==> src/rtl/disp_mux_ctrl.sv <==
// Time-multiplexed N-digit 7-segment driver: shadow-registered digit data,
// one digit per refresh slot, blank interval, leading-zero suppression, polarity.
module disp_mux_ctrl #(
  parameter int N_DIGITS       = 4,
  parameter int REFRESH_DIV    = 100000,
  parameter int BLANK_CYCLES   = 2,
  parameter bit SEG_ACTIVE_LOW = 1'b1,
  parameter bit AN_ACTIVE_LOW  = 1'b1
) (
  input  logic                    clk,
  input  logic                    rst,
  input  logic [4*N_DIGITS-1:0]   digits_in,
  input  logic [N_DIGITS-1:0]     dp_in,
  input  logic [N_DIGITS-1:0]     en_in,
  input  logic                    lz_suppress,
  input  logic                    load,
  output logic [6:0]              seg_out,
  output logic                    dp_out,
  output logic [N_DIGITS-1:0]     an_out
);

  localparam int CNT_W = $clog2(REFRESH_DIV);
  localparam int IDX_W = (N_DIGITS > 1) ? $clog2(N_DIGITS) : 1;

  localparam logic [CNT_W-1:0]    CNT_MAX   = CNT_W'(REFRESH_DIV - 1);
  localparam logic [CNT_W-1:0]    BLANK_END = CNT_W'(BLANK_CYCLES);
  localparam logic [IDX_W-1:0]    IDX_MAX   = IDX_W'(N_DIGITS - 1);
  localparam logic [6:0]          SEG_POL   = {7{SEG_ACTIVE_LOW}};
  localparam logic [N_DIGITS-1:0] AN_POL    = {N_DIGITS{AN_ACTIVE_LOW}};

  logic [CNT_W-1:0]      cnt_q, cnt_d;
  logic [IDX_W-1:0]      idx_q, idx_d;
  logic [4*N_DIGITS-1:0] digits_q, digits_d;
  logic [N_DIGITS-1:0]   dp_q, dp_d;
  logic [N_DIGITS-1:0]   en_q, en_d;
  logic [6:0]            seg_q, seg_d;
  logic                  dp_out_q, dp_out_d;
  logic [N_DIGITS-1:0]   an_q, an_d;

  logic [N_DIGITS-1:0]   lz_blank;
  logic                  lead;
  logic [3:0]            nib;
  logic [3:0]            cur_nib;
  logic                  cur_en;
  logic                  lit;
  logic [6:0]            seg_act;
  logic [N_DIGITS-1:0]   an_act;
  logic                  dp_act;

  function automatic logic [6:0] seg_decode(input logic [3:0] v);
    case (v)
      4'h0: seg_decode = 7'b1111110;
      4'h1: seg_decode = 7'b0110000;
      4'h2: seg_decode = 7'b1101101;
      4'h3: seg_decode = 7'b1111001;
      4'h4: seg_decode = 7'b0110011;
      4'h5: seg_decode = 7'b1011011;
      4'h6: seg_decode = 7'b1011111;
      4'h7: seg_decode = 7'b1110000;
      4'h8: seg_decode = 7'b1111111;
      4'h9: seg_decode = 7'b1110011;
      4'hA: seg_decode = 7'b1110111;
      4'hB: seg_decode = 7'b0011111;
      4'hC: seg_decode = 7'b1001110;
      4'hD: seg_decode = 7'b0111101;
      4'hE: seg_decode = 7'b1001111;
      default: seg_decode = 7'b1000111;
    endcase
  endfunction

  // NOTE: every always_comb output gets a default first so no path leaves it unassigned (no latch).
  always_comb begin
    cnt_d = cnt_q + 1'b1;
    idx_d = idx_q;
    if (cnt_q == CNT_MAX) begin
      cnt_d = '0;
      idx_d = (idx_q == IDX_MAX) ? '0 : idx_q + 1'b1;
    end
  end

  always_comb begin
    digits_d = load ? digits_in : digits_q;
    dp_d     = load ? dp_in     : dp_q;
    en_d     = load ? en_in     : en_q;
  end

  // Scan from the most significant digit; only an enabled non-zero digit ends the leading run.
  always_comb begin
    lead     = 1'b1;
    nib      = 4'h0;
    lz_blank = '0;
    for (int i = N_DIGITS - 1; i >= 0; i--) begin
      nib         = digits_q[4*i +: 4];
      lz_blank[i] = lz_suppress && (i > 0) && (nib == 4'h0) && lead;
      if (en_q[i] && (nib != 4'h0)) lead = 1'b0;
    end
  end

  always_comb begin
    cur_nib = digits_q[{idx_q, 2'b00} +: 4];
    cur_en  = en_q[idx_q];
    lit     = (cnt_q >= BLANK_END);
    an_act  = '0;
    seg_act = '0;
    dp_act  = 1'b0;
    if (lit) begin
      an_act[idx_q] = 1'b1;
      dp_act        = dp_q[idx_q] & cur_en;
      if (cur_en && !lz_blank[idx_q]) seg_act = seg_decode(cur_nib);
    end
    seg_d    = seg_act ^ SEG_POL;
    dp_out_d = dp_act ^ SEG_ACTIVE_LOW;
    an_d     = an_act ^ AN_POL;
  end

  // NOTE: sequential state uses non-blocking assignments only, so every flop samples pre-edge values.
  // NOTE: the shadow registers are a handful of flops, not a RAM, so they take the async reset too.
  always_ff @(posedge clk or posedge rst) begin
    if (rst) begin
      cnt_q    <= '0;
      idx_q    <= '0;
      digits_q <= '0;
      dp_q     <= '0;
      en_q     <= '0;
      seg_q    <= SEG_POL;
      dp_out_q <= SEG_ACTIVE_LOW;
      an_q     <= AN_POL;
    end else begin
      cnt_q    <= cnt_d;
      idx_q    <= idx_d;
      digits_q <= digits_d;
      dp_q     <= dp_d;
      en_q     <= en_d;
      seg_q    <= seg_d;
      dp_out_q <= dp_out_d;
      an_q     <= an_d;
    end
  end

  assign seg_out = seg_q;
  assign dp_out  = dp_out_q;
  assign an_out  = an_q;

endmodule
==> config.mk <==
export PLATFORM = asap7
export DESIGN_NAME = disp_mux_ctrl
export DESIGN_NICKNAME = d
export VERILOG_FILES = /design/src/rtl/disp_mux_ctrl.sv
export SDC_FILE = /design/constraint.sdc
export NUM_CORES = 1
export LEC_CHECK = 0
export BUFFER_PORTS_ARGS = -buffer_cell BUFx2_ASAP7_75t_R
export CAP_MARGIN = 15
export CORE_MARGIN = 1
export CORE_UTILIZATION = 55
export CORNER = BC
export DETAILED_ROUTE_END_ITERATION = 8
export PLACE_DENSITY_LB_ADDON = 0.3
export RECOVER_POWER = 25
export SLEW_MARGIN = 20
export SYNTH_ARGS = -nofsm -noshare
export SYNTH_HDL_FRONTEND = slang
export SYNTH_SLANG_ARGS = --single-unit
export TNS_END_PERCENT = 50
==> constraint.sdc <==
# times in ps, capacitances in fF
create_clock -name clk -period 650 [get_ports clk]
set_clock_uncertainty 20 [all_clocks]
set_input_delay 130 -clock clk [delete_from_list [all_inputs] [get_ports clk]]
set_output_delay 130 -clock clk [all_outputs]
set_load 10 [all_outputs]
# After elaboration in Yosys (flattened, before gate mapping)
# Memory sizes are Yosys's and may differ from the RTL's.
# Index checks and enable logic that the tools add are counted.
# Widths: inputs -> output; s select.
[op_classes]
bitwise = 4
mux = 16
magnitude_cmp = 3
eq_ne = 2
n_shift = 1
n_reduce_logical = 15
add_sub_neg = 2
[op_table]
columns = ["op", "count"]
rows = [
  ["$add 17x1->17 const B", 1],
  ["$eq 17x17->1 const B", 1],
  ["$ge 17x2->1 const B", 1],
  ["$mux 17", 1],
  ["$shiftx 16x5->4", 1],
  ["$mux 7", 2],
  ["$logic_not 4->1", 3],
  ["$logic_and 1x1->1", 9],
  ["$reduce_bool 4->1", 2],
  ["$mux 1", 7],
  ["$not 7->7", 1],
  ["$bmux 1 s2", 3],
  ["$mux 4", 1],
  ["$not 4->4", 1],
  ["$lt 2x3->1 const B", 1],
  ["$add 2x1->2 const B", 1],
  ["$demux 1 s2", 1],
  ["$eq 2x2->1 const B", 1],
  ["$ge 2x1->1 const B", 1],
  ["$mux 2", 1],
  ["$and 1x1->1", 1],
  ["$logic_not 1->1", 1],
  ["$not 1->1", 1],
]
[word_totals]
inputBits = 28
memories = 1
register_bits = 55
rom_bits = 112
wordCells = 52
out_inout_bits = 12
[memory_table]
columns = ["name", "words", "word_bits", "read_ports", "rd_ports_with_merged_regs", "wr", "line", "source"]
rows = [
  ["(name not given)", 16, 7, 1, 0, 0, "51", "case (v)"],
]

# Depth between registers and ports, before layout
# Gate-level depths: netlist (run 1).
[depth]
ltp_word = 12
ltp_mapped = 8
mapped_depth_nobuf = 6

# Worst setup path after synthesis (run 1)
# Ideal clock, no wire load.
[synth_path]
kind = "reg-to-reg"
from = "register cnt_q[1]"
to = "register cnt_q[16]"
setup_time_ps = 14.6
arrival_time_ps = 228.0
path_stages_with_launch = 8
path_buffers = 1
t_required_ps = 615.4
slack_ps = 387.5
synth_period_minus_slack_ps = 262.5
cell_sequence = "DFFASRHQNx1 OR5x1 BUFx3 OR4x1 OR3x1 OR3x1 XOR2x2 AND2x4"
[synth_via]
elab_chain_len = 2
elab_cells_between_ends = 3
cone_classes = "add/sub (1); eq/ne (1); mux (1)"
[synth_rtl]
columns = ["item", "line", "source"]
rows = [
  ["start, declared", "31", "logic [CNT_W-1:0] cnt_q, cnt_d;"],
  ["start signal, assigned", "129", "cnt_q <= cnt_d;"],
  ["$add 17x1->17 or $eq 17x17->1 (tied branches)", "73, 75", ""],
  ["$mux 17 *", "75", "if (cnt_q == CNT_MAX) begin"],
  ["via cnt_d[16]", "31", ""],
]
# The timed path passes the listed nets; every way through them passes the cells marked *.
# A chain may end at the register's enable or synchronous reset.

# Final worst setup path (run 1)
[layout_path]
from = "register idx_q[0]"
to = "register seg_q[6], in the netlist seg_out[6]"
[layout_via]
elab_chain_len = 7
elab_cells_between_ends = 11
cone_classes = "shift (1); mux (6); bitwise (1); reduce/logical (2); memory (1)"
[layout_rtl]
columns = ["item", "line", "source"]
rows = [
  ["start, declared", "32", "logic [IDX_W-1:0] idx_q, idx_d;"],
  ["start signal, assigned", "130", "idx_q <= idx_d;"],
  ["parallel branches: the longest is 4 deep, another holds $mem_v2 16x7", "--", ""],
  ["$mux 7 *", "109", "if (cur_en && !lz_blank[idx_q]) seg_act = seg_decode(cur_nib);"],
  ["$mux 7 *", "106", "if (lit) begin"],
  ["$not 7->7 (no source line) *", "--", ""],
  ["via seg_d[6]", "36", "logic [6:0] seg_q, seg_d;"],
  ["end signal, assigned", "134", "seg_q <= seg_d;"],
  ["end, declared", "36", ""],
]
# Mark *: on every way through the listed nets, which the timed path passes. The select of a mux whose other input is x is not followed.

==> flow_summary.toml, run 1 <==
[synth]
synth-seq-area-share_pct = 51.89
synth_top_area_share_pct = 51.89
ys_warn_count = 1
syn_avg_cell_area_um2 = 0.1522
synthArstFlopShare_pct = 100.0
synth_area_leaders = "DFFASRHQNx1 (52%), OA21x2 (8.1%), NAND2x1 (6.5%), XOR2x2 (3.6%), OR3x1 (3.5%)"
synth_cell_types = 26
yosys.area.top_type = "DFFASRHQNx1"
synthesis.area_um2 = 40.18
synth.most_common_cell = "DFFASRHQNx1"
synth_ff_type = "DFFASRHQNx1"
synthTopCellsByCount = "DFFASRHQNx1 (55), OA21x2 (32), NAND2x1 (30)"
synthCells = 264
ys_seq_elements = 55

[floorplanning]
die_w_um = 10.55
placementRows = 31
io_pins = 40
fp.dieArea_um2 = 111.2
initial_core_util_pct = 56.63
fp.dieH_um = 10.55
fp.coreArea_um2 = 70.96

[worst_setup_path]
r2r_end = "seg_out[6]$_DFF_PP1_"
endpoint_kind = "flip-flop"
cp.required_ps = 669
critPathLaunchType = "flip-flop"
rrSetupSlack_ps = 339
timing.rr.start = "idx_q[0]$_DFFE_PP0P_"
criticalPathCategory = "reg -> reg"
reg2reg_depth = 6
path_max_fanout = 22
cp_data_arrival_time_ps = 330

[placement]
gp_congestion = 0.5479
dpl-instance-area_um2 = 46.47
hpwl_um = 483.4
portBuffers = 39

[global_routing]
grt_start_max_net_pins = 49
grt_pass1_wl_um = 1069
grt_pass1_vias = 2455
globalRouteTotalUtil_pct = 7.210
grt_overflow = 0

[power_and_ir_drop]
p_per_area_nw_per_um2 = 4781
leakage_nw = 23.18
irDropWorstVdd_mv = 1.480

[sta]
fin_tns_setup_ps = 0
rsz0062_at_grt = "false"
finalHoldViolations = 0
post-route-period-util_pct = 47.88
layout_min_cycle_time_ps = 311.2
relSlewSlack_pct = 51.83
max_slew.worst_pin.slew_ps = 154.1
max_freq_mhz = 3213
setup_violations = 0
whs_ps = 21.10
report.final.slew_viol_count = 0

[hold_path]
min_from = "cnt_q[0]$_DFF_PP0_"
hold_depth = 0
hold_end = "cnt_q[0]$_DFF_PP0_"
hp-class = "reg -> reg"

[route]
dr.pass1.iters = 4
vias_per_cell = 6.252
vias = 2607
antenna_left = 0
wl_per_cell_um = 1.542
wl_um = 643
drt_iter0_drc = 82
route.detailed.drc = 0

[layout]
drive_gt1_share_pct = 34.65
nets = 382
fill_cells = 408
multiInputGateArea_um2 = 17.34
diodes = 0
syn_to_final_growth_pct = 17.49
final_area_um2 = 47.21
regArea_um2 = 20.85

[status]
outcome = "finished clean"

[job]
cap_violations = 0

[clock_network]
cts_resized = 0
cts_num_sinks = 55
hold_buffers = 0
cts.path.max_buffers = 2
postCtsSetupBuffers = 0
clk_pin_slew_worst_paths_ps = 34
clk_latency_ps = 44
clockRootBuffer = "BUFx2"
cts-buffers-inserted = 5
cts_tree = "done"
htreeDepth = 2
final cells by class:
cell class	count	area share, %
clock buffers	8	1.575
inverters	24	2.224
multi-input cells	172	36.72
flip-flops and latches	55	44.16
well taps	62	3.830
tie cells	55	5.096
repair buffers	41	6.393
cells in the final DEF, fill, tap and decap left out, drive strengths merged, types with 2 or more instances in the layout:
master	netlist	routed
OA21	32	32
OA211	8	8
OAI21	8	8
XNOR2	2	2
AND4	10	10
DFFASRHQN	55	55
INV	24	24
NOR2	5	5
XOR2	9	9
BUF	12	49
OR3	16	16
OR4	6	6
AND2	14	14
NAND2	30	30
TIEHI	1	55
AO21	8	8
AND3	10	10
OR2	8	8
state kept, by name, indices dropped and copies added (netlist names):
name,flops
dp_q,4
cnt_q,17
en_q,4
idx_q,2
dp_out,1
an_out,4
seg_out,7
digits_q,16
how the worst max path moves through the flow:
stage,from,endpoint,cells past startpoint
4_1_cts,idx_q[0]$_DFFE_PP0P_,seg_out[6]$_DFF_PP1_,6
2_1_floorplan,rst,an_out[0]$_DFF_PP1_,1
6_report,idx_q[0]$_DFFE_PP0P_,seg_out[6]$_DFF_PP1_,6
5_1_grt,idx_q[0]$_DFFE_PP0P_,seg_out[3]$_DFF_PP1_,6
3_3_place_gp,idx_q[0]$_DFFE_PP0P_,seg_out[6]$_DFF_PP1_,6
3_5_place_dp,idx_q[0]$_DFFE_PP0P_,seg_out[6]$_DFF_PP1_,6
per-layer routing:
layer  track usage (%)  wire length [µm]  vias to the layer above
M1                   -                 -                     1013
M2               16.14               251                     1443
M3               14.10               311                      127
M4               2.446                53                       24
M5               2.774                26                        0
M6                   0                 0                        0
M7                   0                 0                        -
report_power, final:
group / leakage (nW) / switching, W / internal, W
Sequential: 6.39 / 0.00000591 / 0.000105
Clock: 0.533 / 0.0000385 / 0.0000249
Combinational: 16.3 / 0.0000298 / 0.0000214
Total: 23.2 / 0.0000742 / 0.000151
worst max-delay path, cell delays in order, from the launching register on:
cell and delay (ps):
DFFASRHQNx1 95, INVx1 57, AND3x1 26, OR3x1 20
OA211x2 25, OR3x1 33, OR4x1 30
through the flow:
step                      total power (W)  util [%]  setup WS, ps  std cells
after global routing            0.0002317     66.53         331.1        417
final                           0.0002257     66.53         338.8        417
after CTS                       0.0002263     66.53         340.7        417
after detailed placement        0.0001652     65.48         345.8        409
after global placement          0.0001646     65.48         349.1        409
after floorplan                 0.0001557         -         341.4        318
cell families after synthesis:
group,after synthesis,share of synthesized area [%]
AOI/OAI and AO/OA,59,15.46
DFF,55,51.89
buffers and inverters,36,4.862
and+or+nand+nor,101,22.97
xor gates and xnor gates,11,4.390
adders and majority gates,1,0.3266
other,1,0.1089
No activity file was read; power rests on OpenSTA's default activity.
==> run 2: changes to the inputs <==
==> constraint.sdc (replaced) <==
# times in ps, capacitances in fF
create_clock -name clk -period 312 [get_ports clk]
set_clock_uncertainty 20 [all_clocks]
set_input_delay 62.4 -clock clk [delete_from_list [all_inputs] [get_ports clk]]
set_output_delay 62.4 -clock clk [all_outputs]
set_load 10 [all_outputs]
==> run 2 against run 1 <==
  * Die area stayed put
  * Sequential power is 110% higher
  * Power is 110% higher
  * Design area is 1.1% higher
  * Clock power is 120% higher
  * Core utilization is 0.70 points higher
  * Critical path type unchanged
  * Critical endpoint is now cnt_q[16]$_DFF_PP0_
  * Largest cell class unchanged
  * Highest routed layer unchanged
==> flow_summary.toml, run 2 (synthesis results as in run 1) <==
[sta]
max_freq_mhz = 3522
post-route-period-util_pct = 91.01
layout_min_cycle_time_ps = 283.9
report.final.slew_viol_count = 0
finalHoldViolations = 0
relSlewSlack_pct = 64.27
fin_tns_setup_ps = 0
rsz0062_at_grt = "false"
setup_violations = 0
max_slew.worst_pin.slew_ps = 114.3

[layout]
nets = 386
syn_to_final_growth_pct = 18.72
diodes = 0
largest-register = "cnt_q"
final_cell_mix = "DFFASRHQNx1 (55), TIEHIx1 (55), BUFx2 (45)"
largest_reg_flops = 17
drive_gt1_share_pct = 35.38
fin_util_pct = 67.23

[clock_network]
clk_latency_ps = 43
clockRootBuffer = "BUFx2"
postCtsSetupBuffers = 0
hold_buffers = 0
cts-buffers-inserted = 5
cts_num_sinks = 55
htreeDepth = 2
cts_resized = 0
cts_tree = "done"
clk_pin_slew_worst_paths_ps = 35
cts.path.max_buffers = 2

[global_routing]
grt_pass1_wl_um = 1112
globalRouteTotalUtil_pct = 7.605
grt_overflow = 0
grt_start_max_net_pins = 37
grt_pass1_vias = 2503

[worst_setup_path]
timing.rr.start = "cnt_q[1]$_DFF_PP0_"
path_max_fanout = 7
r2r_end = "cnt_q[16]$_DFF_PP0_"
cp-startpoint = "cnt_q[1]$_DFF_PP0_"
reg2reg_depth = 6
cp.required_ps = 322
criticalPathCategory = "reg -> reg"
critPathLaunchType = "flip-flop"
cp_data_arrival_time_ps = 294
rrSetupSlack_ps = 28
crit_end = "cnt_q[16]$_DFF_PP0_"
endpoint_kind = "flip-flop"

[route]
wl_um = 638
wl_m2_um = 237
top_layer_used = "M5"
route.detailed.drc = 0
vias_per_cell = 6.185
dr_wl_m3_um = 324
wl_m4_um = 54
wl_per_cell_um = 1.515
vias = 2604
drt_iter0_drc = 73
dr.pass1.iters = 3
antenna_left = 0

[floorplanning]
die_w_um = 10.55
fp.coreArea_um2 = 70.96
fp.dieH_um = 10.55
placementRows = 31
fp.dieArea_um2 = 111.2
initial_core_util_pct = 56.63
io_pins = 40

[power_and_ir_drop]
leakage_nw = 23.88
irDropWorstVdd_mv = 2.986
p_per_area_nw_per_um2 = 10050

[status]
outcome = "finished clean"

[placement]
hpwl_um = 501.2
portBuffers = 39
gp_congestion = 0.5561

[job]
cap_violations = 0

[hold_path]
hp-class = "in -> reg"
[run 2: routing by layer]
metal	track usage, %	vias to the layer above
M2	17.30	1424
M6	0	0
M5	2.470	0
M4	2.592	19
M3	14.97	140
M1	-	1021
M7	0	-
[run 2: worst min path at each step]
| stage | cells after the start | endpoint | startpoint | slack (ps) |
|---|---|---|---|---|
| floorplan | 0 | cnt_q[0]$_DFF_PP0_ | cnt_q[0]$_DFF_PP0_ | 20 |
| global placement | 0 | cnt_q[0]$_DFF_PP0_ | cnt_q[0]$_DFF_PP0_ | 22 |
| detailed placement | 0 | cnt_q[0]$_DFF_PP0_ | cnt_q[0]$_DFF_PP0_ | 23 |
| CTS | 2 | dp_q[2]$_DFFE_PP0P_ | dp_in[2] | 9 |
| global route | 2 | digits_q[5]$_DFFE_PP0P_ | digits_in[5] | 7 |
| finish | 2 | dp_q[2]$_DFFE_PP0P_ | dp_in[2] | 10 |
[run 2: layout make-up]
type                            instances  area (µm²)
Clock buffer                            7      0.7727
Clock inverter                          1     0.07290
Fill cell                             400       23.26
Inverter                               24       1.050
Multi-Input combinational cell        172       17.34
Sequential cell                        55       20.85
Tap cell                               62       1.808
Tie cell                               55       2.406
Timing Repair Buffer                   45       3.412
[run 2: critical path: stages, from the launching register on]
cell	delay, ps
DFFASRHQNx1	59
OR5x1	53
OR4x1	40
OR3x1	32
OR3x1	27
XOR2x2	26
AND2x4	13
[run 2: through the flow]
stage / setup WS [ps] / hold slack [ps] / total power, W / cell area [µm²] / instances
2_1_floorplan: 49.45 / 20.07 / 0.0003242 / 42.54 / 318
3_3_place_gp: 41.04 / 21.95 / 0.0003431 / 46.87 / 413
3_5_place_dp: 35.92 / 23.41 / 0.0003446 / 46.87 / 413
4_1_cts: 30.16 / 9.448 / 0.0004809 / 47.72 / 421
5_1_grt: 23.49 / 7.360 / 0.0004934 / 47.71 / 421
6_report: 28.06 / 9.827 / 0.0004795 / 47.71 / 421
[run 2: report_power, final]
part           switching (W)  internal (W)  total (W)
Combinational      0.0000620     0.0000449   0.000107
Clock              0.0000811     0.0000603   0.000141
Sequential         0.0000122      0.000219   0.000231
Total               0.000155      0.000324   0.000480
==> run 3: changes to the inputs <==
--- a/config.mk
+++ b/config.mk
@@ -7,12 +7,12 @@
 export LEC_CHECK = 0
 export BUFFER_PORTS_ARGS = -buffer_cell BUFx2_ASAP7_75t_R
 export CAP_MARGIN = 15
-export CORE_MARGIN = 1
 export CORE_UTILIZATION = 55
 export CORNER = BC
 export DETAILED_ROUTE_END_ITERATION = 8
 export PLACE_DENSITY_LB_ADDON = 0.3
 export RECOVER_POWER = 25
+export REMOVE_ABC_BUFFERS = 1
 export SLEW_MARGIN = 20
 export SYNTH_ARGS = -nofsm -noshare
 export SYNTH_HDL_FRONTEND = slang
==> run 3 against run 2 <==
  * Die area unchanged
  * Via count fell by 0.69%
  * Count of clock-buffer cells in the layout up 1
  * Worst setup slack better by 0.59 ps
  * Power fell by 2.6%
  * Non-clock buffer count shrank 1
  * Combinational power about the same
  * Sequential power is essentially flat
  * First-iteration DRC count shrank 51%
  * Core utilization decreased by 0.37 points
  * Register-to-register slack is essentially flat
  * Largest power group unchanged
==> flow_summary.toml, run 3 (synthesis results as in run 1) <==
[floorplanning]
io_pins = 40
fp.coreArea_um2 = 70.96
initial_core_util_pct = 56.63
fp.dieArea_um2 = 111.2
fp.dieH_um = 10.55
die_w_um = 10.55
placementRows = 31

[worst_setup_path]
reg2reg_depth = 6
crit_path_cell_trace = "OR5x1, OR4x1, OR3x1, OR3x1, XOR2x2, AND2x4"
critPathMostFrequentCell = "OR3x1"
timing.rr.start = "cnt_q[1]$_DFF_PP0_"
cp_top_family = "simple AND/OR/NAND/NOR gates"
endpoint_kind = "flip-flop"
worst-path-buf-inv = 0
cp_data_arrival_time_ps = 293
path_max_fanout = 7
rrSetupSlack_ps = 29
critPathLaunchType = "flip-flop"
critPathSlowestCell = "DFFASRHQNx1"
criticalPathCategory = "reg -> reg"
r2r_end = "cnt_q[16]$_DFF_PP0_"
cpPeakStageDelay_ps = 59
cp.required_ps = 322

[layout]
largest_reg_flops = 17
largest-register = "cnt_q"
nets = 385
fin_util_pct = 66.86
final_cell_mix = "DFFASRHQNx1 (55), TIEHIx1 (55), BUFx2 (48)"
drive_gt1_share_pct = 35.20
diodes = 0
syn_to_final_growth_pct = 18.07

[route]
wl_m2_um = 217
wl_per_cell_um = 1.474
wl_um = 619
route.detailed.drc = 0
wl_m4_um = 65
dr.pass1.iters = 4
dr_wl_m3_um = 316
vias_per_cell = 6.157
antenna_left = 0
drt_iter0_drc = 36
vias = 2586

[placement]
hpwl_um = 487.4
gp_congestion = 0.5677
portBuffers = 39

[clock_network]
clockRootBuffer = "BUFx2"
clk_latency_ps = 42
cts_num_sinks = 55
htreeDepth = 2
cts_resized = 0
hold_buffers = 0
cts_tree = "done"
clk_pin_slew_worst_paths_ps = 33
postCtsSetupBuffers = 0
cts.path.max_buffers = 2
cts-buffers-inserted = 5

[power_and_ir_drop]
p_per_area_nw_per_um2 = 9842
irDropWorstVdd_mv = 3.748
power_w = 0.0004669
leakage_nw = 23.52

[sta]
layout_min_cycle_time_ps = 283.4
rsz0062_at_grt = "false"
setup_violations = 0
fin_tns_setup_ps = 0
post-route-period-util_pct = 90.82
relSlewSlack_pct = 64.16
max_slew.worst_pin.slew_ps = 114.7
max_freq_mhz = 3529
report.final.slew_viol_count = 0
finalHoldViolations = 0

[global_routing]
grt_pass1_wl_um = 1074
globalRouteTotalUtil_pct = 7.283
grt_pass1_vias = 2525
grt_overflow = 0
grt_start_max_net_pins = 49

[job]
cap_violations = 0

[hold_path]
hp-class = "in -> reg"
hold_end = "digits_q[15]$_DFFE_PP0P_"
min_from = "digits_in[15]"
hold_depth = 2

[status]
outcome = "finished clean"
[run 3: how the worst max path moves through the flow]
stage / endpoint / from / depth (start not counted)
after detailed placement: cnt_q[16]$_DFF_PP0_ / cnt_q[1]$_DFF_PP0_ / 6
after floorplan: seg_out[3]$_DFF_PP1_ / idx_q[0]$_DFFE_PP0P_ / 6
final: cnt_q[16]$_DFF_PP0_ / cnt_q[1]$_DFF_PP0_ / 6
after CTS: cnt_q[16]$_DFF_PP0_ / cnt_q[1]$_DFF_PP0_ / 6
after global placement: cnt_q[16]$_DFF_PP0_ / cnt_q[0]$_DFF_PP0_ / 6
after global routing: cnt_q[16]$_DFF_PP0_ / cnt_q[1]$_DFF_PP0_ / 6
[run 3: cell type report]
| type | count | area [µm²] |
|---|---|---|
| Fill cell | 372 | 23.52 |
| Sequential cell | 55 | 20.85 |
| Multi-Input combinational cell | 172 | 17.34 |
| Timing Repair Buffer | 44 | 3.251 |
| Tie cell | 55 | 2.406 |
| Tap cell | 62 | 1.808 |
| Inverter | 24 | 1.050 |
| Clock buffer | 8 | 0.7436 |
[run 3: metrics by stage]
stage          cell area (µm²)  hold WS, ps  cells  setup WS [ps]
4_1_cts                  47.47        10.37    420          31.09
2_1_floorplan            41.64        20.07    306          28.92
3_3_place_gp             46.73        21.80    412          41.04
5_1_grt                  47.44        8.761    420          25.72
6_report                 47.44        10.62    420          28.64
3_5_place_dp             46.73        23.49    412          35.98
[run 3: report_power, final]
| part | total, W | internal (W) | switching [W] | leakage [nW] |
|---|---|---|---|---|
| Sequential | 0.000231 | 0.000219 | 0.0000120 | 6.39 |
| Clock | 0.000130 | 0.0000518 | 0.0000778 | 0.533 |
| Combinational | 0.000106 | 0.0000447 | 0.0000615 | 16.6 |
| Total | 0.000467 | 0.000316 | 0.000151 | 23.5 |
[run 3: worst register-to-register path, stage delays in order (launching register included)]
cell and delay (ps):
DFFASRHQNx1 59, OR5x1 53, OR4x1 40, OR3x1 32, OR3x1 28, XOR2x2 27
AND2x4 13
[run 3: layer usage]
layer	track usage (%)	vias up	share of wire, %
M1	-	1019	-
M2	15.54	1408	35
M3	15.14	137	51
M4	2.811	22	11
M5	2.090	0	3.1
M6	0	0	0
M7	0	-	0
